$ cat src/rtl/ps2_mouse_init_ctrl_if.sv
// Transceiver and parser side signals of the PS/2 mouse init controller.
// master = controller, slave = transceiver/parser/device side.
interface ps2_mouse_init_ctrl_if;
  logic [7:0] cmd_byte;
  logic       cmd_send;
  logic       cmd_sent;
  logic       cmd_error;
  logic [7:0] rx_byte;
  logic       rx_byte_en;
  logic [7:0] stream_byte;
  logic       stream_byte_en;

  modport master (
    output cmd_byte, cmd_send, stream_byte, stream_byte_en,
    input  cmd_sent, cmd_error, rx_byte, rx_byte_en
  );

  modport slave (
    input  cmd_byte, cmd_send, stream_byte, stream_byte_en,
    output cmd_sent, cmd_error, rx_byte, rx_byte_en
  );
endinterface

$ cat src/rtl/ps2_mouse_init_ctrl.sv
// PS/2 mouse init sequencer (FF, [F3, rate], F4) with response checks, timeout and retry,
// then 1-cycle registered byte forwarding in stream mode. PS2_MOUSE_SET_RATE_EN adds the sample-rate step.
module ps2_mouse_init_ctrl #(
  parameter int         TIMEOUT_CYCLES = 25_000_000,
  parameter int         MAX_RETRIES    = 3,
  parameter logic [7:0] SAMPLE_RATE    = 8'd100
) (
  input  logic                        clk,
  input  logic                        rst,
  input  logic                        reinit,
  ps2_mouse_init_ctrl_if.master       bus,
  output logic                        ready,
  output logic                        fail,
  output logic [1:0]                  retry_cnt
);

  localparam int TW = (TIMEOUT_CYCLES > 1) ? $clog2(TIMEOUT_CYCLES) : 1;
  localparam logic [TW-1:0] TIMER_LAST = TW'(TIMEOUT_CYCLES - 1);

  typedef enum logic [3:0] {
    RESET_CMD,
    TX_WAIT,
    ACK_WAIT,
    BAT_WAIT,
    ID_WAIT,
    RATE_CMD,
    RATE_VAL_CMD,
    EN_CMD,
    STREAM,
    FAIL
  } state_t;

  // Remembers which command is outstanding so ACK_WAIT knows where 0xFA leads.
  typedef enum logic [1:0] {
    STEP_RESET,
    STEP_RATE,
    STEP_RATE_VAL,
    STEP_EN
  } step_t;

  state_t          state_q, state_d;
  step_t           step_q, step_d;
  logic [TW-1:0]   timer_q, timer_d;
  logic [7:0]      cmd_byte_q, cmd_byte_d;
  logic            cmd_send_q, cmd_send_d;
  logic [7:0]      stream_byte_q, stream_byte_d;
  logic            stream_byte_en_q, stream_byte_en_d;
  logic [1:0]      retry_q, retry_d;

  logic            waiting;
  logic            timeout;
  logic            retry_req;

  assign waiting = (state_q == TX_WAIT) || (state_q == ACK_WAIT) ||
                   (state_q == BAT_WAIT) || (state_q == ID_WAIT);
  assign timeout = waiting && (timer_q == TIMER_LAST);

  always_comb begin
    state_d          = state_q;
    step_d           = step_q;
    cmd_byte_d       = cmd_byte_q;
    cmd_send_d       = 1'b0;
    stream_byte_d    = stream_byte_q;
    stream_byte_en_d = 1'b0;
    retry_d          = retry_q;
    retry_req        = 1'b0;

    case (state_q)
      RESET_CMD: begin
        cmd_byte_d = 8'hFF;
        cmd_send_d = 1'b1;
        step_d     = STEP_RESET;
        state_d    = TX_WAIT;
      end
      RATE_CMD: begin
        cmd_byte_d = 8'hF3;
        cmd_send_d = 1'b1;
        step_d     = STEP_RATE;
        state_d    = TX_WAIT;
      end
      RATE_VAL_CMD: begin
        cmd_byte_d = SAMPLE_RATE;
        cmd_send_d = 1'b1;
        step_d     = STEP_RATE_VAL;
        state_d    = TX_WAIT;
      end
      EN_CMD: begin
        cmd_byte_d = 8'hF4;
        cmd_send_d = 1'b1;
        step_d     = STEP_EN;
        state_d    = TX_WAIT;
      end
      TX_WAIT: begin
        // Device bytes are ignored here; an error outranks a same-cycle sent.
        if (bus.cmd_error)     retry_req = 1'b1;
        else if (bus.cmd_sent) state_d   = ACK_WAIT;
        else if (timeout)      retry_req = 1'b1;
      end
      ACK_WAIT: begin
        if (bus.rx_byte_en) begin
          if (bus.rx_byte == 8'hFA) begin
            case (step_q)
              STEP_RESET:    state_d = BAT_WAIT;
              STEP_RATE:     state_d = RATE_VAL_CMD;
              STEP_RATE_VAL: state_d = EN_CMD;
              default:       state_d = STREAM;
            endcase
          end else begin
            retry_req = 1'b1;
          end
        end else if (timeout) begin
          retry_req = 1'b1;
        end
      end
      BAT_WAIT: begin
        if (bus.rx_byte_en) begin
          if (bus.rx_byte == 8'hAA) state_d   = ID_WAIT;
          else                      retry_req = 1'b1;
        end else if (timeout) begin
          retry_req = 1'b1;
        end
      end
      ID_WAIT: begin
        if (bus.rx_byte_en) begin
          if (bus.rx_byte == 8'h00) begin
`ifdef PS2_MOUSE_SET_RATE_EN
            state_d = RATE_CMD;
`else
            state_d = EN_CMD;
`endif
          end else begin
            retry_req = 1'b1;
          end
        end else if (timeout) begin
          retry_req = 1'b1;
        end
      end
      STREAM: begin
        if (bus.rx_byte_en) begin
          stream_byte_d    = bus.rx_byte;
          stream_byte_en_d = 1'b1;
        end
      end
      default: begin
        // FAIL: parked until reinit or rst.
        state_d = FAIL;
      end
    endcase

    if (retry_req) begin
      if (int'(retry_q) < MAX_RETRIES) begin
        retry_d = retry_q + 2'd1;
        state_d = RESET_CMD;
      end else begin
        state_d = FAIL;
      end
    end

    if (reinit) begin
      state_d          = RESET_CMD;
      retry_d          = 2'd0;
      cmd_send_d       = 1'b0;
      stream_byte_d    = stream_byte_q;
      stream_byte_en_d = 1'b0;
    end

    // Restart the per-state wait timer on every state change; terminal count always forces one.
    if (!waiting || (state_d != state_q)) timer_d = '0;
    else                                  timer_d = timer_q + TW'(1);
  end

  always_ff @(posedge clk) begin
    if (rst) begin
      state_q          <= RESET_CMD;
      step_q           <= STEP_RESET;
      timer_q          <= '0;
      cmd_byte_q       <= 8'h00;
      cmd_send_q       <= 1'b0;
      stream_byte_q    <= 8'h00;
      stream_byte_en_q <= 1'b0;
      retry_q          <= 2'd0;
    end else begin
      state_q          <= state_d;
      step_q           <= step_d;
      timer_q          <= timer_d;
      cmd_byte_q       <= cmd_byte_d;
      cmd_send_q       <= cmd_send_d;
      stream_byte_q    <= stream_byte_d;
      stream_byte_en_q <= stream_byte_en_d;
      retry_q          <= retry_d;
    end
  end

  assign bus.cmd_byte       = cmd_byte_q;
  assign bus.cmd_send       = cmd_send_q;
  assign bus.stream_byte    = stream_byte_q;
  assign bus.stream_byte_en = stream_byte_en_q;
  assign ready              = (state_q == STREAM);
  assign fail               = (state_q == FAIL);
  assign retry_cnt          = retry_q;

endmodule

$ cat src/flat_wrapper.sv
// flat-port wrapper written by rule: the top's interface ports become plain ports
module ps2_mouse_init_ctrl_flat 
#(
  parameter int         TIMEOUT_CYCLES = 25_000_000,
  parameter int         MAX_RETRIES    = 3,
  parameter logic [7:0] SAMPLE_RATE    = 8'd100
)
  (clk, rst, reinit, ready, fail, retry_cnt, bus_cmd_byte, bus_cmd_send, bus_stream_byte, bus_stream_byte_en, bus_cmd_sent, bus_cmd_error, bus_rx_byte, bus_rx_byte_en);
  ps2_mouse_init_ctrl_if bus_i ();
  input  logic clk;
  input  logic rst;
  input  logic reinit;
  output logic ready;
  output logic fail;
  output logic [1:0] retry_cnt;
  output wire logic [$bits(bus_i.cmd_byte)-1:0] bus_cmd_byte;
  output wire logic [$bits(bus_i.cmd_send)-1:0] bus_cmd_send;
  output wire logic [$bits(bus_i.stream_byte)-1:0] bus_stream_byte;
  output wire logic [$bits(bus_i.stream_byte_en)-1:0] bus_stream_byte_en;
  input wire logic [$bits(bus_i.cmd_sent)-1:0] bus_cmd_sent;
  input wire logic [$bits(bus_i.cmd_error)-1:0] bus_cmd_error;
  input wire logic [$bits(bus_i.rx_byte)-1:0] bus_rx_byte;
  input wire logic [$bits(bus_i.rx_byte_en)-1:0] bus_rx_byte_en;
  assign bus_cmd_byte = bus_i.cmd_byte;
  assign bus_cmd_send = bus_i.cmd_send;
  assign bus_stream_byte = bus_i.stream_byte;
  assign bus_stream_byte_en = bus_i.stream_byte_en;
  assign bus_i.cmd_sent = bus_cmd_sent;
  assign bus_i.cmd_error = bus_cmd_error;
  assign bus_i.rx_byte = bus_rx_byte;
  assign bus_i.rx_byte_en = bus_rx_byte_en;
  ps2_mouse_init_ctrl #(.TIMEOUT_CYCLES(TIMEOUT_CYCLES), .MAX_RETRIES(MAX_RETRIES), .SAMPLE_RATE(SAMPLE_RATE)) u_core (.clk(clk), .rst(rst), .reinit(reinit), .bus(bus_i), .ready(ready), .fail(fail), .retry_cnt(retry_cnt));
endmodule
$ cat config.mk
export PLATFORM = ihp-sg13g2
export DESIGN_NAME = ps2_mouse_init_ctrl_flat
export DESIGN_NICKNAME = d
export VERILOG_FILES = /design/src/rtl/ps2_mouse_init_ctrl_if.sv /design/src/rtl/ps2_mouse_init_ctrl.sv /design/src/flat_wrapper.sv
export SDC_FILE = /design/constraint.sdc
export NUM_CORES = 1
export LEC_CHECK = 0
export BUFFER_PORTS_ARGS = -buffer_cell sg13g2_buf_2
export CORE_ASPECT_RATIO = 2
export CORE_UTILIZATION = 40
export DETAILED_ROUTE_END_ITERATION = 16
export GPL_TIMING_DRIVEN = 0
export HOLD_SLACK_MARGIN = 0.1
export PLACE_DENSITY = 0.69
export SLEW_MARGIN = 5
export SYNTH_ARGS = -nofsm -noshare
export SYNTH_HDL_FRONTEND = slang
export SYNTH_SLANG_ARGS = --single-unit
$ cat constraint.sdc
create_clock -name clk -period 3.7 [get_ports clk]
set_input_delay 0.74 -clock clk [delete_from_list [all_inputs] [get_ports clk]]
set_output_delay 0.74 -clock clk [all_outputs]
set_load 0.01 [all_outputs]
$ cat ihp-sg13g2_excerpts/config.mk
# Some lines of ihp-sg13g2/config.mk
# The design's config.mk overrides what is set with ?=.
export DONT_USE_CELLS += \
sg13g2_lgcp_1 \
sg13g2_sighold \
sg13g2_slgcp_1 \
sg13g2_dfrbp_2
export MIN_ROUTING_LAYER    ?= Metal2
export MAX_ROUTING_LAYER    ?= Metal5
$ cat ihp-sg13g2_excerpts/tech.lef
# Some lines of ihp-sg13g2/lef/sg13g2_tech.lef
LAYER Metal2
  TYPE ROUTING ;
  DIRECTION VERTICAL ;
  PITCH 0.48 ;
  WIDTH 0.20 ;
END Metal2
LAYER Metal3
  TYPE ROUTING ;
  DIRECTION HORIZONTAL ;
  PITCH 0.42 ;
  WIDTH 0.20 ;
END Metal3
LAYER Metal4
  TYPE ROUTING ;
  DIRECTION VERTICAL ;
  PITCH 0.48 ;
  WIDTH 0.20 ;
END Metal4
LAYER Metal5
  TYPE ROUTING ;
  DIRECTION HORIZONTAL ;
  PITCH 0.42 ;
  WIDTH 0.20 ;
END Metal5
# Some lines of ihp-sg13g2/lef/sg13g2_stdcell.lef
SITE CoreSite
  CLASS CORE ;
  SIZE 0.48 BY 3.78 ;
END CoreSite
$ cat ihp-sg13g2_excerpts/setRC.tcl
# Some lines of ihp-sg13g2/setRC.tcl
# kohm/um and pF/um, for estimates until the routed wires are extracted.
set_layer_rc -layer Metal2 -resistance 2.53519E-03 -capacitance 1.69121E-04
set_layer_rc -layer Metal3 -resistance 1.54329E-03 -capacitance 1.82832E-04
set_layer_rc -layer Metal4 -resistance 6.31424E-04 -capacitance 1.66454E-04
set_layer_rc -layer Metal5 -resistance 6.84051E-04 -capacitance 8.57431E-05
set_wire_rc -signal -resistance 2.07259E-03 -capacitance 1.73072E-04
set_wire_rc -clock -resistance 2.48603E-03 -capacitance 1.44812E-04
$ cat ihp-sg13g2_excerpts/cells.lib
/* Excerpt of the cell library that the flow read, with its values unchanged. Cells: for some kinds
   of gate, the type with the most instances after synthesis (run 1). Some cells of the worst setup
   path after layout (run 1) are included. Some of that path's arcs have their delay table, with
   only the index points near the path's slews and loads. Where several tables fit an arc's edges,
   the slowest sets its delay; tables that set no delay on this path are left out. Other cells,
   attributes and tables are omitted. */
/* ihp-sg13g2/lib/sg13g2_stdcell_typ_1p20V_25C.lib */
library (sg13g2_stdcell_typ_1p20V_25C) {
  delay_model : table_lookup;
  capacitive_load_unit (1,pf);
  leakage_power_unit : "1pW";
  time_unit : "1ns";
  voltage_unit : "1V";
  input_threshold_pct_fall : 50;
  input_threshold_pct_rise : 50;
  nom_temperature : 25;
  nom_voltage : 1.2;
  output_threshold_pct_fall : 50;
  output_threshold_pct_rise : 50;
  slew_lower_threshold_pct_fall : 20;
  slew_lower_threshold_pct_rise : 20;
  slew_upper_threshold_pct_fall : 80;
  slew_upper_threshold_pct_rise : 80;
  operating_conditions (sg13g2_stdcell_typ_1p20V_25C) {
    process : 1;
    temperature : 25;
    voltage : 1.2;
  }
  lu_table_template (TIMING_DELAY_7x7ds1) {
    variable_1 : input_net_transition;
    variable_2 : total_output_net_capacitance;
  }
  cell (sg13g2_a22oi_1) {
    area : 10.8486;
    pin (Y) {
      direction : "output";
      function : "!((A1*A2)+(B1*B2))";
      timing () {
        related_pin : "B1";
        timing_sense : negative_unate;
        timing_type : combinational;
        when : "(A1 * !A2)";
        cell_rise (TIMING_DELAY_7x7ds1) {
          index_1 ("0.0186, 0.0966");
          index_2 ("0.001, 0.0234, 0.039");
          values ( \
            "0.0570122, 0.189285, 0.279486", \
            "0.0875936, 0.225227, 0.315707" \
          );
        }
      }
    }
    pin (A1) {
      direction : "input";
      capacitance : 0.00310361;
      rise_capacitance : 0.00308057;
      fall_capacitance : 0.00312665;
    }
    pin (A2) {
      direction : "input";
      capacitance : 0.00309569;
      rise_capacitance : 0.00314706;
      fall_capacitance : 0.00304433;
    }
    pin (B1) {
      direction : "input";
      capacitance : 0.00303787;
      rise_capacitance : 0.00317505;
      fall_capacitance : 0.0029007;
    }
    pin (B2) {
      direction : "input";
      capacitance : 0.00301539;
      rise_capacitance : 0.00307879;
      fall_capacitance : 0.002952;
    }
  }
  cell (sg13g2_buf_1) {
    area : 7.2576;
    pin (X) {
      direction : "output";
      function : "A";
      timing () {
        related_pin : "A";
        timing_sense : positive_unate;
        timing_type : combinational;
        cell_rise (TIMING_DELAY_7x7ds1) {
          index_1 ("0.0186, 0.0966");
          index_2 ("0.039, 0.0648, 0.108");
          values ( \
            "0.158891, 0.230819, 0.350969", \
            "0.192875, 0.26469, 0.385024" \
          );
        }
      }
    }
    pin (A) {
      direction : "input";
      capacitance : 0.00226339;
      rise_capacitance : 0.00229273;
      fall_capacitance : 0.00223405;
    }
  }
  cell (sg13g2_buf_16) {
    area : 45.36;
    pin (X) {
      direction : "output";
      function : "A";
      timing () {
        related_pin : "A";
        timing_sense : positive_unate;
        timing_type : combinational;
        cell_rise (TIMING_DELAY_7x7ds1) {
          index_1 ("0.0186, 0.0966, 0.174");
          index_2 ("0.001, 0.3744, 0.624");
          values ( \
            "0.0559696, 0.129942, 0.174003", \
            "0.09361, 0.168776, 0.212744", \
            "0.118026, 0.195208, 0.238981" \
          );
        }
      }
    }
    pin (A) {
      direction : "input";
      capacitance : 0.0170499;
      rise_capacitance : 0.0173358;
      fall_capacitance : 0.016764;
    }
  }
  cell (sg13g2_dfrbpq_1) {
    area : 48.9888;
    cell_leakage_power : 510.516;
    pin (Q) {
      direction : "output";
      function : "IQ";
    }
    pin (CLK) {
      direction : "input";
      capacitance : 0.00276968;
      rise_capacitance : 0.00296935;
      fall_capacitance : 0.00253673;
    }
    pin (D) {
      direction : "input";
      capacitance : 0.00141962;
      rise_capacitance : 0.00140953;
      fall_capacitance : 0.00142972;
    }
    pin (RESET_B) {
      direction : "input";
      capacitance : 0.00508666;
      rise_capacitance : 0.00509659;
      fall_capacitance : 0.00507838;
    }
    ff (IQ,IQN) {
      clear : "RESET_B'";
      clocked_on : "CLK";
      next_state : "D";
    }
  }
  cell (sg13g2_mux2_1) {
    area : 18.144;
    pin (X) {
      direction : "output";
      function : "(!S*A0)+(S*A1)";
      timing () {
        related_pin : "S";
        timing_sense : negative_unate;
        timing_type : combinational;
        when : "(A0 * !A1)";
        cell_fall (TIMING_DELAY_7x7ds1) {
          index_1 ("0.0186, 0.0966");
          index_2 ("0.001, 0.0234");
          values ( \
            "0.138607, 0.204684", \
            "0.171992, 0.237997" \
          );
        }
      }
    }
    pin (A0) {
      direction : "input";
      capacitance : 0.00278055;
      rise_capacitance : 0.00282301;
      fall_capacitance : 0.00273808;
    }
    pin (A1) {
      direction : "input";
      capacitance : 0.00288461;
      rise_capacitance : 0.0029269;
      fall_capacitance : 0.00284232;
    }
    pin (S) {
      direction : "input";
      capacitance : 0.00505031;
      rise_capacitance : 0.00509659;
      fall_capacitance : 0.00500403;
    }
  }
  cell (sg13g2_nand2_1) {
    area : 7.2576;
    cell_leakage_power : 81.2456;
    pin (Y) {
      direction : "output";
      function : "!(A*B)";
    }
    pin (A) {
      direction : "input";
      capacitance : 0.00288593;
      rise_capacitance : 0.00292764;
      fall_capacitance : 0.00284422;
    }
    pin (B) {
      direction : "input";
      capacitance : 0.00297812;
      rise_capacitance : 0.00309603;
      fall_capacitance : 0.0028602;
    }
  }
  cell (sg13g2_nand4_1) {
    area : 10.8864;
    pin (Y) {
      direction : "output";
      function : "!(A*B*C*D)";
      timing () {
        related_pin : "D";
        timing_sense : negative_unate;
        timing_type : combinational;
        cell_fall (TIMING_DELAY_7x7ds1) {
          index_1 ("0.0966, 0.174");
          index_2 ("0.001, 0.0234, 0.039");
          values ( \
            "0.108794, 0.289985, 0.412895", \
            "0.1265, 0.313436, 0.436884" \
          );
        }
      }
    }
    pin (A) {
      direction : "input";
      capacitance : 0.00287103;
      rise_capacitance : 0.00290247;
      fall_capacitance : 0.00283958;
    }
    pin (B) {
      direction : "input";
      capacitance : 0.00301034;
      rise_capacitance : 0.00310698;
      fall_capacitance : 0.00291369;
    }
    pin (C) {
      direction : "input";
      capacitance : 0.00302907;
      rise_capacitance : 0.00313842;
      fall_capacitance : 0.00291972;
    }
    pin (D) {
      direction : "input";
      capacitance : 0.00299934;
      rise_capacitance : 0.00312127;
      fall_capacitance : 0.00287742;
    }
  }
  cell (sg13g2_nor3_2) {
    area : 16.3296;
    cell_leakage_power : 185.71;
    pin (Y) {
      direction : "output";
      function : "!(A+B+C)";
      timing () {
        related_pin : "A";
        timing_sense : negative_unate;
        timing_type : combinational;
        cell_fall (TIMING_DELAY_7x7ds1) {
          index_1 ("0.174, 0.3294");
          index_2 ("0.001, 0.0468");
          values ( \
            "0.0743555, 0.164919", \
            "0.0987933, 0.220839" \
          );
        }
      }
    }
    pin (A) {
      direction : "input";
      capacitance : 0.00575969;
      rise_capacitance : 0.00569391;
      fall_capacitance : 0.00582547;
    }
    pin (B) {
      direction : "input";
      capacitance : 0.0057518;
      rise_capacitance : 0.00575015;
      fall_capacitance : 0.00575344;
    }
    pin (C) {
      direction : "input";
      capacitance : 0.00557185;
      rise_capacitance : 0.00574315;
      fall_capacitance : 0.00540054;
    }
  }
  cell (sg13g2_xor2_1) {
    area : 14.5152;
    cell_leakage_power : 184.817;
    pin (X) {
      direction : "output";
      function : "(A^B)";
    }
    pin (A) {
      direction : "input";
      capacitance : 0.00574527;
      rise_capacitance : 0.00581365;
      fall_capacitance : 0.00567688;
    }
    pin (B) {
      direction : "input";
      capacitance : 0.00513561;
      rise_capacitance : 0.00521677;
      fall_capacitance : 0.00505445;
    }
  }
}
==> Cells and area after synthesis (run 1), for the excerpt's cell types <==
{ "synth_cells_by_type": {"columns": ["cell_type", "n", "area_um2"], "rows": [
  ["dfrbpq_1", 48, 2351.5],
  ["nor3_2", 21, 342.9],
  ["nand2_1", 19, 137.9],
  ["xor2_1", 17, 246.8],
  ["mux2_1", 10, 181.4],
  ["buf_1", 7, 50.8],
  ["nand4_1", 6, 65.3],
  ["buf_16", 2, 90.7],
  ["a22oi_1", 2, 21.7],
  ["other types (27)", 152, 1529.5],
  ["total", 284, 5018.6]
]} }

==> Worst setup path after layout (run 1), arc by arc <==
With extracted wires. A load is pins plus wire; the timer also models wire resistance, so a delay can differ from the table's value at that load.
{ "layout_launch": {"path_kind": "input to register", "input_arrival_ns": 0.7400} }
{ "layout_path_arcs": {"columns": ["cell_type", "pins", "edges", "wire_delay_in_ns", "input_slew_ns", "fanout", "load_cap_pF", "cell_delay_ns"], "rows": [
  ["buf_2", "A -> X", "fall -> fall", 0.0000, 0.0001, 3, 0.0114, 0.0663],
  ["nor4_1", "A -> Y", "fall -> rise", 0.0001, 0.0292, 1, 0.0057, 0.1752],
  ["nand4_1", "D -> Y", "rise -> fall", 0.0000, 0.1525, 2, 0.0149, 0.2367],
  ["nand2_1", "B -> Y", "fall -> rise", 0.0004, 0.1975, 2, 0.0107, 0.1152],
  ["nand3b_1", "B -> Y", "rise -> fall", 0.0001, 0.0860, 1, 0.0035, 0.0936],
  ["a22oi_1", "B1 -> Y", "fall -> rise", 0.0000, 0.0617, 1, 0.0046, 0.0954],
  ["buf_4", "A -> X", "rise -> rise", 0.0000, 0.0822, 8, 0.0385, 0.1354],
  ["mux2_1", "S -> X", "rise -> fall", 0.0011, 0.0548, 2, 0.0075, 0.1733],
  ["a221oi_1", "B1 -> Y", "fall -> rise", 0.0001, 0.0480, 1, 0.0061, 0.1514],
  ["buf_4", "A -> X", "rise -> rise", 0.0001, 0.1420, 7, 0.0592, 0.1784],
  ["buf_16", "A -> X", "rise -> rise", 0.0004, 0.0764, 3, 0.0167, 0.0870],
  ["buf_1", "A -> X", "rise -> rise", 0.0001, 0.0209, 8, 0.0568, 0.2089],
  ["nor3_2", "A -> Y", "rise -> fall", 0.0008, 0.2353, 1, 0.0033, 0.0892]
]} }
{ "layout_capture": {"arrival_time_ns": 2.5496, "required_time_ns": 3.7497, "slack_ns": 1.2001} }

==> results of run 1 <==
stage by stage:
step                worst slack [ps]  utilization, %  instances
floorplan                       1596               -        331
global placement                1259           46.46        365
finish                          1200           48.85        385
CTS                             1182           48.85        385
global route                    1077           48.85        385
detailed placement             988.2           47.11        376
layout by cell type, fill, tap and decap left out, drive strengths merged:
cell,count
a21o,1
a21oi,13
a221oi,1
a22oi,2
and2,11
and3,5
and4,7
buf,72
dfrbpq,48
inv,9
mux2,10
nand2,19
nand2b,6
nand3,10
nand3b,1
nand4,6
nor2,17
nor2b,13
nor3,34
nor4,8
o21ai,13
or2,1
or3,1
or4,1
tiehi,48
xnor2,11
xor2,17
worst max-delay path: stages:
cell and delay [ps]:
sg13g2_buf_2 70, sg13g2_nor4_1 180, sg13g2_nand4_1 240, sg13g2_nand2_1 120, sg13g2_nand3b_1 90, sg13g2_a22oi_1 100
sg13g2_buf_4 140, sg13g2_mux2_1 170, sg13g2_a221oi_1 150, sg13g2_buf_4 180, sg13g2_buf_16 90, sg13g2_buf_1 210
sg13g2_nor3_2 90
final timing paths:
check	slack, ps	to	cells past startpoint
setup / recovery	1200	u_core.timer_q[19]	13
hold / removal	320	u_core.bus.cmd_byte[6]	2
setup reg to reg	1570	u_core.timer_q[19]	13
hold reg to reg	320	u_core.bus.cmd_byte[6]	2
layer usage:
| metal | vias up | wire, um | GRT usage (%) |
|---|---|---|---|
| Metal1 | 1178 | - | - |
| Metal2 | 910 | 5224 | 17.46 |
| Metal3 | 67 | 2726 | 6.509 |
| Metal4 | 2 | 580 | 0.2317 |
| Metal5 | - | 6 | 0 |
cell type report:
cell class	count	area, um2
Multi-Input combinational cell	208	2339
Timing Repair Buffer	45	388.3
Fill cell	723	6240
Sequential cell	48	2351
Clock buffer	9	212.3
Inverter	9	50.80
Tie cell	48	348.4
Buffer	18	270.3
cells by family after synthesis:
logic type | Yosys count | synth area share [%]
and+or+nand+nor | 140 | 29.21
DFF | 48 | 46.86
AOI/OAI and AO/OA | 30 | 5.675
xor gates and xnor gates | 28 | 8.098
buffers and inverters | 27 | 6.399
muxes | 10 | 3.615
other | 1 | 0.1446
sequential cells by signal, summed over array words and instances (netlist names):
name	flops
u_core.retry_cnt	2
u_core.timer_q	25
u_core.bus.cmd_send	1
u_core.bus.stream_byte	8
u_core.bus.stream_byte_en	1
u_core.step_q	2
u_core.state_q	4
u_core.bus.cmd_byte	5
power groups by stage:
| stage | sequential, W | clock (W) | combinational (W) |
|---|---|---|---|
| 4_1_cts | 0.000711 | 0.000316 | 0.0000704 |
| 6_report | 0.000711 | 0.000305 | 0.0000702 |
| 3_3_place_gp | 0.000717 | 0 | 0.0000676 |
| 5_1_grt | 0.000711 | 0.000334 | 0.0000774 |
| 2_1_floorplan | 0.000717 | 0 | 0.0000472 |
| 3_5_place_dp | 0.000717 | 0 | 0.0000702 |
==> impl_metrics.xml, run 1 <==
<?xml version="1.0" encoding="UTF-8"?>
<metrics>
  <group name="sta">
    <metric name="report.final.hold_viol_count" unit="">0</metric>
    <metric name="hold_ws" unit="ps">315.3</metric>
    <metric name="final_max_slew_viol_count" unit="">0</metric>
    <metric name="fin_setup_tns" unit="ps">0</metric>
    <metric name="maxClockFrequency" unit="GHz">0.4000</metric>
    <metric name="rsz0062_at_grt" unit="">false</metric>
    <metric name="worst_case_clock_skew" unit="ps">2.006</metric>
    <metric name="finalWorstPathRequiredPeriod" unit="ps">2500</metric>
    <metric name="max_slew_margin" unit="%">87.04</metric>
    <metric name="period_share" unit="%">67.56</metric>
    <metric name="max_fanout_violation_count" unit="">0</metric>
    <metric name="report.final.setup_viol" unit="">0</metric>
    <metric name="worst-slew-pin-transition" unit="ps">325.0</metric>
  </group>
  <group name="synthesis">
    <metric name="synth.cells.most_frequent" unit="">48 x sg13g2_dfrbpq_1, 21 x sg13g2_nor3_2, 19 x sg13g2_nand2_1, 17 x sg13g2_xor2_1, 16 x sg13g2_nor2_1</metric>
    <metric name="yosys_most_used_dff" unit="">sg13g2_dfrbpq_1</metric>
    <metric name="synth_top_cells_by_area" unit="">sg13g2_dfrbpq_1 47%, sg13g2_nor3_2 6.8%, sg13g2_xor2_1 4.9%</metric>
    <metric name="synth_top_area_cell" unit="">sg13g2_dfrbpq_1</metric>
    <metric name="synth_seq_area_share" unit="%">46.86</metric>
    <metric name="most_frequent_cell_after_synthesis" unit="">sg13g2_dfrbpq_1</metric>
    <metric name="postSynthCellCount" unit="">284</metric>
    <metric name="postSynthAreaPerCell" unit="um2">17.67</metric>
    <metric name="ys_ff_latch" unit="">48</metric>
    <metric name="synth.lib_cells_used.distinct" unit="">36</metric>
    <metric name="synthesis_warning_total" unit="">1</metric>
    <metric name="synthesis.area" unit="um2">5019</metric>
    <metric name="synth_largest_type_area_fraction" unit="%">46.86</metric>
  </group>
  <group name="worst_setup_path">
    <metric name="timing.critical_path.to_type" unit="">flop</metric>
    <metric name="path_class" unit="">in2reg</metric>
    <metric name="startpoint_type" unit="">input pin</metric>
    <metric name="required" unit="ps">3750</metric>
    <metric name="crit_path_start" unit="">bus_rx_byte[7]</metric>
    <metric name="cp_max_fo" unit="">8</metric>
    <metric name="rr_startpoint" unit="">u_core.state_q[2]</metric>
    <metric name="worst_ep_arrival_time" unit="ps">2550</metric>
  </group>
  <group name="pwr">
    <metric name="totalPowerFinal" unit="W">0.001086</metric>
    <metric name="vdd_drop_max" unit="mV">0.7150</metric>
    <metric name="share_clk_of_total_power" unit="%">28.1</metric>
    <metric name="share_seq_of_total_power" unit="%">65.4</metric>
    <metric name="internal_power_component" unit="W">0.0009171</metric>
    <metric name="static-leakage-power" unit="nW">415.3</metric>
    <metric name="power_density_of_the_placed_cells" unit="nW/um2">182.3</metric>
    <metric name="net-switching-power" unit="W">0.0001690</metric>
    <metric name="switching_share" unit="%">15.55</metric>
    <metric name="power.share.combinational" unit="%">6.5</metric>
  </group>
  <group name="outcome">
    <metric name="status" unit="">complete, no violations</metric>
  </group>
  <group name="global_route">
    <metric name="grt_pass1_vias" unit="">2189</metric>
    <metric name="grt_max_degree" unit="">9</metric>
    <metric name="grt_antenna_before_repair" unit="">0</metric>
    <metric name="grt_overflow_total" unit="">0</metric>
    <metric name="grt.total_usage" unit="%">5.753</metric>
    <metric name="grt_pass1_wl" unit="mm">13.80</metric>
  </group>
  <group name="routing">
    <metric name="count_of_unresolved_drc_violations_after_routing" unit="">0</metric>
    <metric name="detail_route.vias_per_cell" unit="">5.603</metric>
    <metric name="via_count" unit="">2157</metric>
    <metric name="ant_nets" unit="">0</metric>
    <metric name="initialDrtViolationCount" unit="">170</metric>
    <metric name="routed_wire_length_per_instance" unit="um">22.18</metric>
    <metric name="routed_wl" unit="mm">8.538</metric>
    <metric name="firstDrtPassIters" unit="">4</metric>
  </group>
  <group name="flow_run">
    <metric name="max_cap_violations" unit="">0</metric>
  </group>
  <group name="floorplan">
    <metric name="initial_core_util" unit="%">41.14</metric>
    <metric name="taps" unit="">0</metric>
    <metric name="pin_count" unit="">36</metric>
    <metric name="fp.dieH" unit="um">193.4</metric>
    <metric name="fp.dieW" unit="um">114.2</metric>
    <metric name="placeableCoreArea" unit="um2">12200</metric>
    <metric name="rows" unit="">41</metric>
    <metric name="dieArea" unit="um2">22090</metric>
  </group>
  <group name="cts">
    <metric name="clock_latency" unit="ps">180</metric>
    <metric name="tritoncts_buffer_count" unit="">9</metric>
    <metric name="worst_setup_hold_path_clk_slew" unit="ps">30</metric>
    <metric name="hold_buffers" unit="">0</metric>
    <metric name="tritoncts_clock_tree" unit="">built</metric>
    <metric name="postCtsSetupRepairBufs" unit="">0</metric>
    <metric name="tritoncts_num_sinks" unit="">48</metric>
    <metric name="h-tree-depth" unit="">3</metric>
    <metric name="cts-root-to-sink-buffers" unit="">2</metric>
    <metric name="post_cts_resize_count" unit="">0</metric>
    <metric name="ctsRootBufferMaster" unit="">sg13g2_buf_8</metric>
  </group>
  <group name="worst_hold_path">
    <metric name="holdCritPathClass" unit="">reg2reg</metric>
    <metric name="hold_start" unit="">u_core.bus.cmd_byte[6]</metric>
  </group>
  <group name="place">
    <metric name="placement.io_buffers" unit="">34</metric>
    <metric name="dp.final_hpwl" unit="mm">6.927</metric>
    <metric name="globalplace.congestion" unit="">0.4447</metric>
    <metric name="place_area" unit="um2">5748</metric>
  </group>
  <group name="final_layout">
    <metric name="area_growth_syn_to_layout" unit="%">18.76</metric>
    <metric name="final_layout_size_suffix_gt1_share" unit="%">21.30</metric>
    <metric name="finish.instance_area" unit="um2">5960</metric>
    <metric name="num_antenna_cells" unit="">0</metric>
    <metric name="number_of_nets_in_the_layout" unit="">401</metric>
  </group>
</metrics>
(Power assumes the default switching activity.)
==> run 2, diff against run 1 <==
--- a/config.mk
+++ b/config.mk
@@ -11,7 +11,7 @@
 export DETAILED_ROUTE_END_ITERATION = 16
 export GPL_TIMING_DRIVEN = 0
 export HOLD_SLACK_MARGIN = 0.1
-export PLACE_DENSITY = 0.69
+export PLACE_DENSITY = 0.71
 export SLEW_MARGIN = 5
 export SYNTH_ARGS = -nofsm -noshare
 export SYNTH_HDL_FRONTEND = slang
==> constraint.sdc (replaced) <==
create_clock -name clk -period 2.1 [get_ports clk]
set_input_delay 0.42 -clock clk [delete_from_list [all_inputs] [get_ports clk]]
set_output_delay 0.42 -clock clk [all_outputs]
set_load 0.01 [all_outputs]
==> impl_metrics.xml, run 2 (synthesized netlist as in run 1, its figures left out) <==
<?xml version="1.0" encoding="UTF-8"?>
<metrics>
  <group name="floorplan">
    <metric name="dieArea" unit="um2">22090</metric>
    <metric name="pin_count" unit="">36</metric>
    <metric name="fp.dieH" unit="um">193.4</metric>
    <metric name="taps" unit="">0</metric>
    <metric name="fp.dieW" unit="um">114.2</metric>
    <metric name="initial_core_util" unit="%">41.14</metric>
    <metric name="placeableCoreArea" unit="um2">12200</metric>
    <metric name="rows" unit="">41</metric>
  </group>
  <group name="sta">
    <metric name="report.final.setup_viol" unit="">0</metric>
    <metric name="report.final.hold_viol_count" unit="">0</metric>
    <metric name="maxClockFrequency" unit="GHz">0.5081</metric>
    <metric name="final_max_slew_viol_count" unit="">0</metric>
    <metric name="rsz0062_at_grt" unit="">false</metric>
    <metric name="max_slew_margin" unit="%">89.02</metric>
    <metric name="worst-slew-pin-transition" unit="ps">275.3</metric>
    <metric name="period_share" unit="%">93.73</metric>
    <metric name="slack_of_the_critical_path" unit="ps">131.7</metric>
    <metric name="worst_case_clock_skew" unit="ps">3.601</metric>
    <metric name="finalWorstPathRequiredPeriod" unit="ps">1968</metric>
    <metric name="fin_setup_tns" unit="ps">0</metric>
    <metric name="max_fanout_violation_count" unit="">0</metric>
  </group>
  <group name="place">
    <metric name="dp.final_hpwl" unit="mm">6.968</metric>
    <metric name="place_area" unit="um2">5748</metric>
    <metric name="globalplace.congestion" unit="">0.4472</metric>
    <metric name="placement.io_buffers" unit="">34</metric>
    <metric name="pre_cts_slack" unit="ps">-276.7</metric>
    <metric name="placed_cells" unit="">376</metric>
  </group>
  <group name="routing">
    <metric name="ant_nets" unit="">0</metric>
    <metric name="via_count" unit="">2161</metric>
    <metric name="firstDrtPassIters" unit="">4</metric>
    <metric name="metal3_wirelength" unit="mm">2.870</metric>
    <metric name="routed_wire_length_per_instance" unit="um">22.55</metric>
    <metric name="count_of_unresolved_drc_violations_after_routing" unit="">0</metric>
    <metric name="routed_wl" unit="mm">8.748</metric>
    <metric name="initialDrtViolationCount" unit="">138</metric>
    <metric name="detail_route.vias_per_cell" unit="">5.570</metric>
    <metric name="metal2_wl" unit="mm">5.421</metric>
    <metric name="dr_wl_metal4" unit="um">456</metric>
  </group>
  <group name="global_route">
    <metric name="grt.metal3_usage" unit="%">7.162</metric>
    <metric name="grt.metal2_usage" unit="%">17.21</metric>
    <metric name="grt_pass1_wl" unit="mm">14.03</metric>
    <metric name="grt_antenna_before_repair" unit="">0</metric>
    <metric name="grt_pass1_vias" unit="">2230</metric>
    <metric name="grt.busiest_layer" unit="">Metal2</metric>
    <metric name="grt_overflow_total" unit="">0</metric>
    <metric name="grt_max_degree" unit="">9</metric>
    <metric name="grt.total_usage" unit="%">5.884</metric>
    <metric name="metal4_global_route_usage" unit="%">0.2527</metric>
  </group>
  <group name="final_layout">
    <metric name="num_antenna_cells" unit="">0</metric>
    <metric name="number_of_nets_in_the_layout" unit="">404</metric>
    <metric name="final_layout_size_suffix_gt1_share" unit="%">23.97</metric>
    <metric name="area_growth_syn_to_layout" unit="%">20.82</metric>
    <metric name="top_library_cells_by_usage_in_the_layout_fill_and_taps_aside" unit="">48 x sg13g2_dfrbpq_1, 48 x sg13g2_tiehi, 39 x sg13g2_buf_2, 22 x sg13g2_nor3_2, 19 x sg13g2_nand2_1</metric>
    <metric name="largest_reg_flops" unit="">25</metric>
    <metric name="num-fill-cells" unit="">731</metric>
    <metric name="largest-register" unit="">u_core.timer_q</metric>
    <metric name="final_cells" unit="">388</metric>
    <metric name="finish.instance_area" unit="um2">6064</metric>
  </group>
  <group name="worst_setup_path">
    <metric name="worst_ep_arrival_time" unit="ps">2020</metric>
    <metric name="path_class" unit="">reg2reg</metric>
    <metric name="cp_max_fo" unit="">8</metric>
    <metric name="timing.critical_path.to_type" unit="">flop</metric>
    <metric name="startpoint_type" unit="">flop</metric>
    <metric name="required" unit="ps">2150</metric>
  </group>
  <group name="outcome">
    <metric name="status" unit="">complete, no violations</metric>
  </group>
  <group name="pwr">
    <metric name="internal_power_component" unit="W">0.001622</metric>
    <metric name="switching_share" unit="%">15.45</metric>
    <metric name="share_clk_of_total_power" unit="%">27.8</metric>
    <metric name="power.share.combinational" unit="%">7.0</metric>
    <metric name="net-switching-power" unit="W">0.0002965</metric>
    <metric name="share_seq_of_total_power" unit="%">65.3</metric>
    <metric name="power_density_of_the_placed_cells" unit="nW/um2">316.4</metric>
    <metric name="static-leakage-power" unit="nW">409.0</metric>
    <metric name="vdd_drop_max" unit="mV">3.534</metric>
  </group>
  <group name="cts">
    <metric name="tritoncts_clock_tree" unit="">built</metric>
    <metric name="hold_buffers" unit="">0</metric>
    <metric name="tritoncts_num_sinks" unit="">48</metric>
    <metric name="ctsRootBufferMaster" unit="">sg13g2_buf_8</metric>
    <metric name="tritoncts_buffer_count" unit="">9</metric>
    <metric name="worst_setup_hold_path_clk_slew" unit="ps">30</metric>
    <metric name="cts-root-to-sink-buffers" unit="">2</metric>
    <metric name="h-tree-depth" unit="">3</metric>
    <metric name="clock_latency" unit="ps">170</metric>
  </group>
  <group name="worst_hold_path">
    <metric name="holdCritPathClass" unit="">reg2reg</metric>
  </group>
  <group name="flow_run">
    <metric name="max_cap_violations" unit="">0</metric>
  </group>
</metrics>
==> run 2: cell count changes in the layout (fill, tap and decap cells not counted), sizes merged <==
cell	delta
buf	+3
==> run 2: cell type report <==
cell class                 instances  area, um2  area share [%]
multi-input combinational        208       2400           39.59
sequential                        48       2351           38.78
timing repair buffer              48      430.0           7.092
tie                               48      348.4           5.745
buffer                            18      270.3           4.458
clock buffer                       9      212.3           3.501
inverter                           9      50.80          0.8378
==> run 2: power by group through the flow <==
stage / Sequential, W / Combinational (W) / Clock, W
2_1_floorplan: 0.00126 / 0.0000831 / 0
3_3_place_gp: 0.00126 / 0.000119 / 0
3_5_place_dp: 0.00126 / 0.000125 / 0
4_1_cts: 0.00125 / 0.000127 / 0.000549
5_1_grt: 0.00125 / 0.000147 / 0.000587
6_report: 0.00125 / 0.000134 / 0.000533
==> run 2: what timing repair did <==
| action | in CTS | in global routing |
|---|---|---|
| resized for setup | 3 | 10 |
| pin swaps | 0 | 2 |
| setup buffers | 0 | 3 |
| endpoints found under the setup margin | 16 | 16 |
| cloned | 0 | 0 |
==> run 2: critical path: stages (launching register included) <==
cell and delay (ps):
sg13g2_dfrbpq_1 220, sg13g2_buf_2 110, sg13g2_buf_1 190, sg13g2_nand2b_1 190, sg13g2_nor4_2 80, sg13g2_nor4_1 280, sg13g2_o21ai_1 120, sg13g2_and3_1 100
sg13g2_o21ai_1 100, sg13g2_buf_4 130, sg13g2_buf_4 100, sg13g2_buf_2 160, sg13g2_nor3_2 60
==> run 2: metal layers <==
metal   vias to the layer above  share of wire (%)
Metal4                        0                5.2
Metal2                      929                 62
Metal1                     1183                  -
Metal5                        -                  0
Metal3                       49                 33
==> run 2: metrics by stage <==
step           hold WS (ps)  power [W]  utilization (%)
2_1_floorplan         293.2   0.001347                -
3_3_place_gp          298.7   0.001382            46.46
3_5_place_dp          290.9   0.001388            47.11
4_1_cts               301.0   0.001928            48.97
5_1_grt               318.6   0.001986            49.70
6_report              295.2   0.001919            49.70
==> run 2: path summary, 6_finish.rpt <==
path                               start                endpoint  slack, ps  cells past startpoint
setup reg to reg       u_core.state_q[3]       u_core.timer_q[2]        130                     12
hold / removal    u_core.bus.cmd_byte[6]  u_core.bus.cmd_byte[6]        300                      2
hold reg to reg   u_core.bus.cmd_byte[6]  u_core.bus.cmd_byte[6]        300                      2
setup / recovery       u_core.state_q[3]       u_core.timer_q[2]        130                     12
==> run 3, diff against run 2 <==
--- a/config.mk
+++ b/config.mk
@@ -11,6 +11,7 @@
 export DETAILED_ROUTE_END_ITERATION = 16
 export GPL_TIMING_DRIVEN = 0
 export HOLD_SLACK_MARGIN = 0.1
+export MAX_ROUTING_LAYER = Metal4
 export PLACE_DENSITY = 0.71
 export SLEW_MARGIN = 5
 export SYNTH_ARGS = -nofsm -noshare
==> impl_metrics.xml, run 3 (synthesized netlist as in run 1, its figures left out) <==
<?xml version="1.0" encoding="UTF-8"?>
<metrics>
  <group name="outcome">
    <metric name="status" unit="">complete, no violations</metric>
  </group>
  <group name="worst_setup_path">
    <metric name="timing.critical_path.to_type" unit="">flop</metric>
    <metric name="startpoint_type" unit="">input pin</metric>
    <metric name="crit_slowest_cell" unit="">sg13g2_and4_1</metric>
    <metric name="crit_path_max_incr_delay" unit="ps">180</metric>
    <metric name="ff2ff_path_depth" unit="">13</metric>
    <metric name="rr_startpoint" unit="">u_core.state_q[2]</metric>
    <metric name="most_frequent_cp_cell" unit="">sg13g2_buf_4</metric>
    <metric name="worst_ep_arrival_time" unit="ps">2020</metric>
    <metric name="timing.critical_path.cells" unit="">buf_2 &gt; and4_1 &gt; and3_1 &gt; a21oi_1 &gt; nand3b_1 &gt; a22oi_1 &gt; buf_4 &gt; mux2_1 &gt; a221oi_1 &gt; buf_4 &gt; buf_16 &gt; buf_4 &gt; nor3_2</metric>
    <metric name="path_class" unit="">in2reg</metric>
    <metric name="cp_num_buf_inv" unit="">5</metric>
    <metric name="cp_max_fo" unit="">8</metric>
    <metric name="crit_family" unit="">buffers and inverters</metric>
    <metric name="worst-r2r-setup-slack" unit="ps">140</metric>
    <metric name="r2r_end" unit="">u_core.timer_q[13]</metric>
    <metric name="required" unit="ps">2150</metric>
  </group>
  <group name="final_layout">
    <metric name="area_growth_syn_to_layout" unit="%">20.82</metric>
    <metric name="num-fill-cells" unit="">731</metric>
    <metric name="top_library_cells_by_usage_in_the_layout_fill_and_taps_aside" unit="">48 x sg13g2_dfrbpq_1, 48 x sg13g2_tiehi, 39 x sg13g2_buf_2, 22 x sg13g2_nor3_2, 19 x sg13g2_nand2_1</metric>
    <metric name="largest_reg_flops" unit="">25</metric>
    <metric name="final_layout_size_suffix_gt1_share" unit="%">23.97</metric>
    <metric name="multiInputGateArea" unit="um2">2400</metric>
    <metric name="num_antenna_cells" unit="">0</metric>
    <metric name="number_of_nets_in_the_layout" unit="">404</metric>
    <metric name="largest-register" unit="">u_core.timer_q</metric>
    <metric name="area_of_all_sequential_standard_cells" unit="um2">2351</metric>
  </group>
  <group name="sta">
    <metric name="report.final.setup_viol" unit="">0</metric>
    <metric name="maxClockFrequency" unit="GHz">0.5072</metric>
    <metric name="report.final.hold_viol_count" unit="">0</metric>
    <metric name="finalWorstPathRequiredPeriod" unit="ps">1972</metric>
    <metric name="worst_case_clock_skew" unit="ps">3.760</metric>
    <metric name="final_max_slew_viol_count" unit="">0</metric>
    <metric name="rsz0062_at_grt" unit="">false</metric>
    <metric name="worst-slew-pin-transition" unit="ps">267.6</metric>
    <metric name="slack_of_the_critical_path" unit="ps">128.4</metric>
    <metric name="max_slew_margin" unit="%">89.33</metric>
    <metric name="period_share" unit="%">93.88</metric>
    <metric name="max_fanout_violation_count" unit="">0</metric>
  </group>
  <group name="floorplan">
    <metric name="rows" unit="">41</metric>
    <metric name="fp.dieH" unit="um">193.4</metric>
    <metric name="placeableCoreArea" unit="um2">12200</metric>
    <metric name="pin_count" unit="">36</metric>
    <metric name="dieArea" unit="um2">22090</metric>
    <metric name="initial_core_util" unit="%">41.14</metric>
    <metric name="fp.dieW" unit="um">114.2</metric>
    <metric name="taps" unit="">0</metric>
  </group>
  <group name="worst_hold_path">
    <metric name="hold_path_end" unit="">u_core.bus.cmd_byte[6]</metric>
    <metric name="hold_start" unit="">u_core.bus.cmd_byte[6]</metric>
    <metric name="hold_depth" unit="">2</metric>
    <metric name="holdCritPathClass" unit="">reg2reg</metric>
  </group>
  <group name="flow_run">
    <metric name="max_cap_violations" unit="">0</metric>
  </group>
  <group name="place">
    <metric name="globalplace.congestion" unit="">0.5477</metric>
    <metric name="placement.io_buffers" unit="">34</metric>
    <metric name="pre_cts_slack" unit="ps">-276.7</metric>
    <metric name="dp.final_hpwl" unit="mm">6.968</metric>
  </group>
  <group name="cts">
    <metric name="tritoncts_clock_tree" unit="">built</metric>
    <metric name="tritoncts_num_sinks" unit="">48</metric>
    <metric name="ctsRootBufferMaster" unit="">sg13g2_buf_8</metric>
    <metric name="worst_setup_hold_path_clk_slew" unit="ps">30</metric>
    <metric name="hold_buffers" unit="">0</metric>
    <metric name="h-tree-depth" unit="">3</metric>
    <metric name="clock_latency" unit="ps">170</metric>
    <metric name="tritoncts_buffer_count" unit="">9</metric>
    <metric name="cts-root-to-sink-buffers" unit="">2</metric>
  </group>
  <group name="pwr">
    <metric name="vdd_drop_max" unit="mV">3.534</metric>
    <metric name="totalPowerFinal" unit="W">0.001918</metric>
    <metric name="static-leakage-power" unit="nW">409.0</metric>
    <metric name="power_density_of_the_placed_cells" unit="nW/um2">316.4</metric>
  </group>
  <group name="routing">
    <metric name="count_of_unresolved_drc_violations_after_routing" unit="">0</metric>
    <metric name="initialDrtViolationCount" unit="">113</metric>
    <metric name="routed_wl" unit="mm">8.723</metric>
    <metric name="detail_route.vias_per_cell" unit="">5.608</metric>
    <metric name="ant_nets" unit="">0</metric>
    <metric name="via_count" unit="">2176</metric>
    <metric name="routed_wire_length_per_instance" unit="um">22.48</metric>
    <metric name="firstDrtPassIters" unit="">4</metric>
  </group>
  <group name="global_route">
    <metric name="grt_overflow_total" unit="">0</metric>
    <metric name="grt_antenna_before_repair" unit="">0</metric>
    <metric name="grt_pass1_vias" unit="">2229</metric>
    <metric name="grt.total_usage" unit="%">8.137</metric>
    <metric name="grt_pass1_wl" unit="mm">14.12</metric>
    <metric name="grt_max_degree" unit="">9</metric>
  </group>
</metrics>
[run 3: routing by layer]
layer | up-vias | wire length (um) | GRT usage, %
Metal1 | 1184 | - | -
Metal4 | 0 | 546 | 0.2527
Metal2 | 937 | 5334 | 17.29
Metal3 | 55 | 2842 | 7.129
Metal5 | - | 0 | -
[run 3: layout make-up]
type                       instances  share of cell area, %
multi-input combinational        208                  39.59
sequential                        48                  38.78
timing repair buffer              48                  7.092
tie                               48                  5.745
buffer                            18                  4.458
clock buffer                       9                  3.501
inverter                           9                 0.8378
[run 3: timing repair]
action	in CTS	in global routing
gates resized for setup	3	10
endpoints found under the setup margin	16	16
pin swaps	0	2
setup buffers	0	3
[run 3: worst max path at each step]
stage | end | slack (ps) | start | cells past startpoint
finish | u_core.timer_q[13] | 130 | bus_rx_byte[3] | 13
global route | u_core.timer_q[23] | 0.8 | u_core.state_q[3] | 12
CTS | u_core.timer_q[9] | 10 | bus_rx_byte[7] | 13
detailed placement | u_core.timer_q[2] | -280 | bus_rx_byte[7] | 13
global placement | u_core.timer_q[11] | 9 | bus_rx_byte[7] | 12
floorplan | u_core.timer_q[0] | 320 | bus_rx_byte[3] | 11
[run 3: stage by stage]
step	std cells	instance area (um2)	hold slack, ps	util [%]	TNS [ps]
floorplan	331	5360	293.2	-	0
detailed placement	376	5748	290.9	47.11	-4315
CTS	385	5975	301.0	48.97	0
global route	388	6064	318.6	49.70	0
finish	388	6064	294.0	49.70	0
global placement	365	5668	298.7	46.46	0
[run 3: where the power goes]
part           switching, W  total (W)  internal [W]
Sequential       0.00000484    0.00125       0.00125
Combinational     0.0000741   0.000134     0.0000597
Clock              0.000217   0.000533      0.000315
Total              0.000296    0.00192       0.00162
[run 3: worst register-to-register path, stage by stage (launching register included)]
cell and delay [ps]:
sg13g2_dfrbpq_1 230, sg13g2_buf_8 100, sg13g2_buf_1 190, sg13g2_nand2b_1 230, sg13g2_nand2_1 90, sg13g2_a22oi_1 80
sg13g2_nor4_2 240, sg13g2_inv_1 60, sg13g2_and4_2 100, sg13g2_a221oi_1 100, sg13g2_buf_4 170, sg13g2_buf_16 80
sg13g2_buf_4 120, sg13g2_nor3_2 50
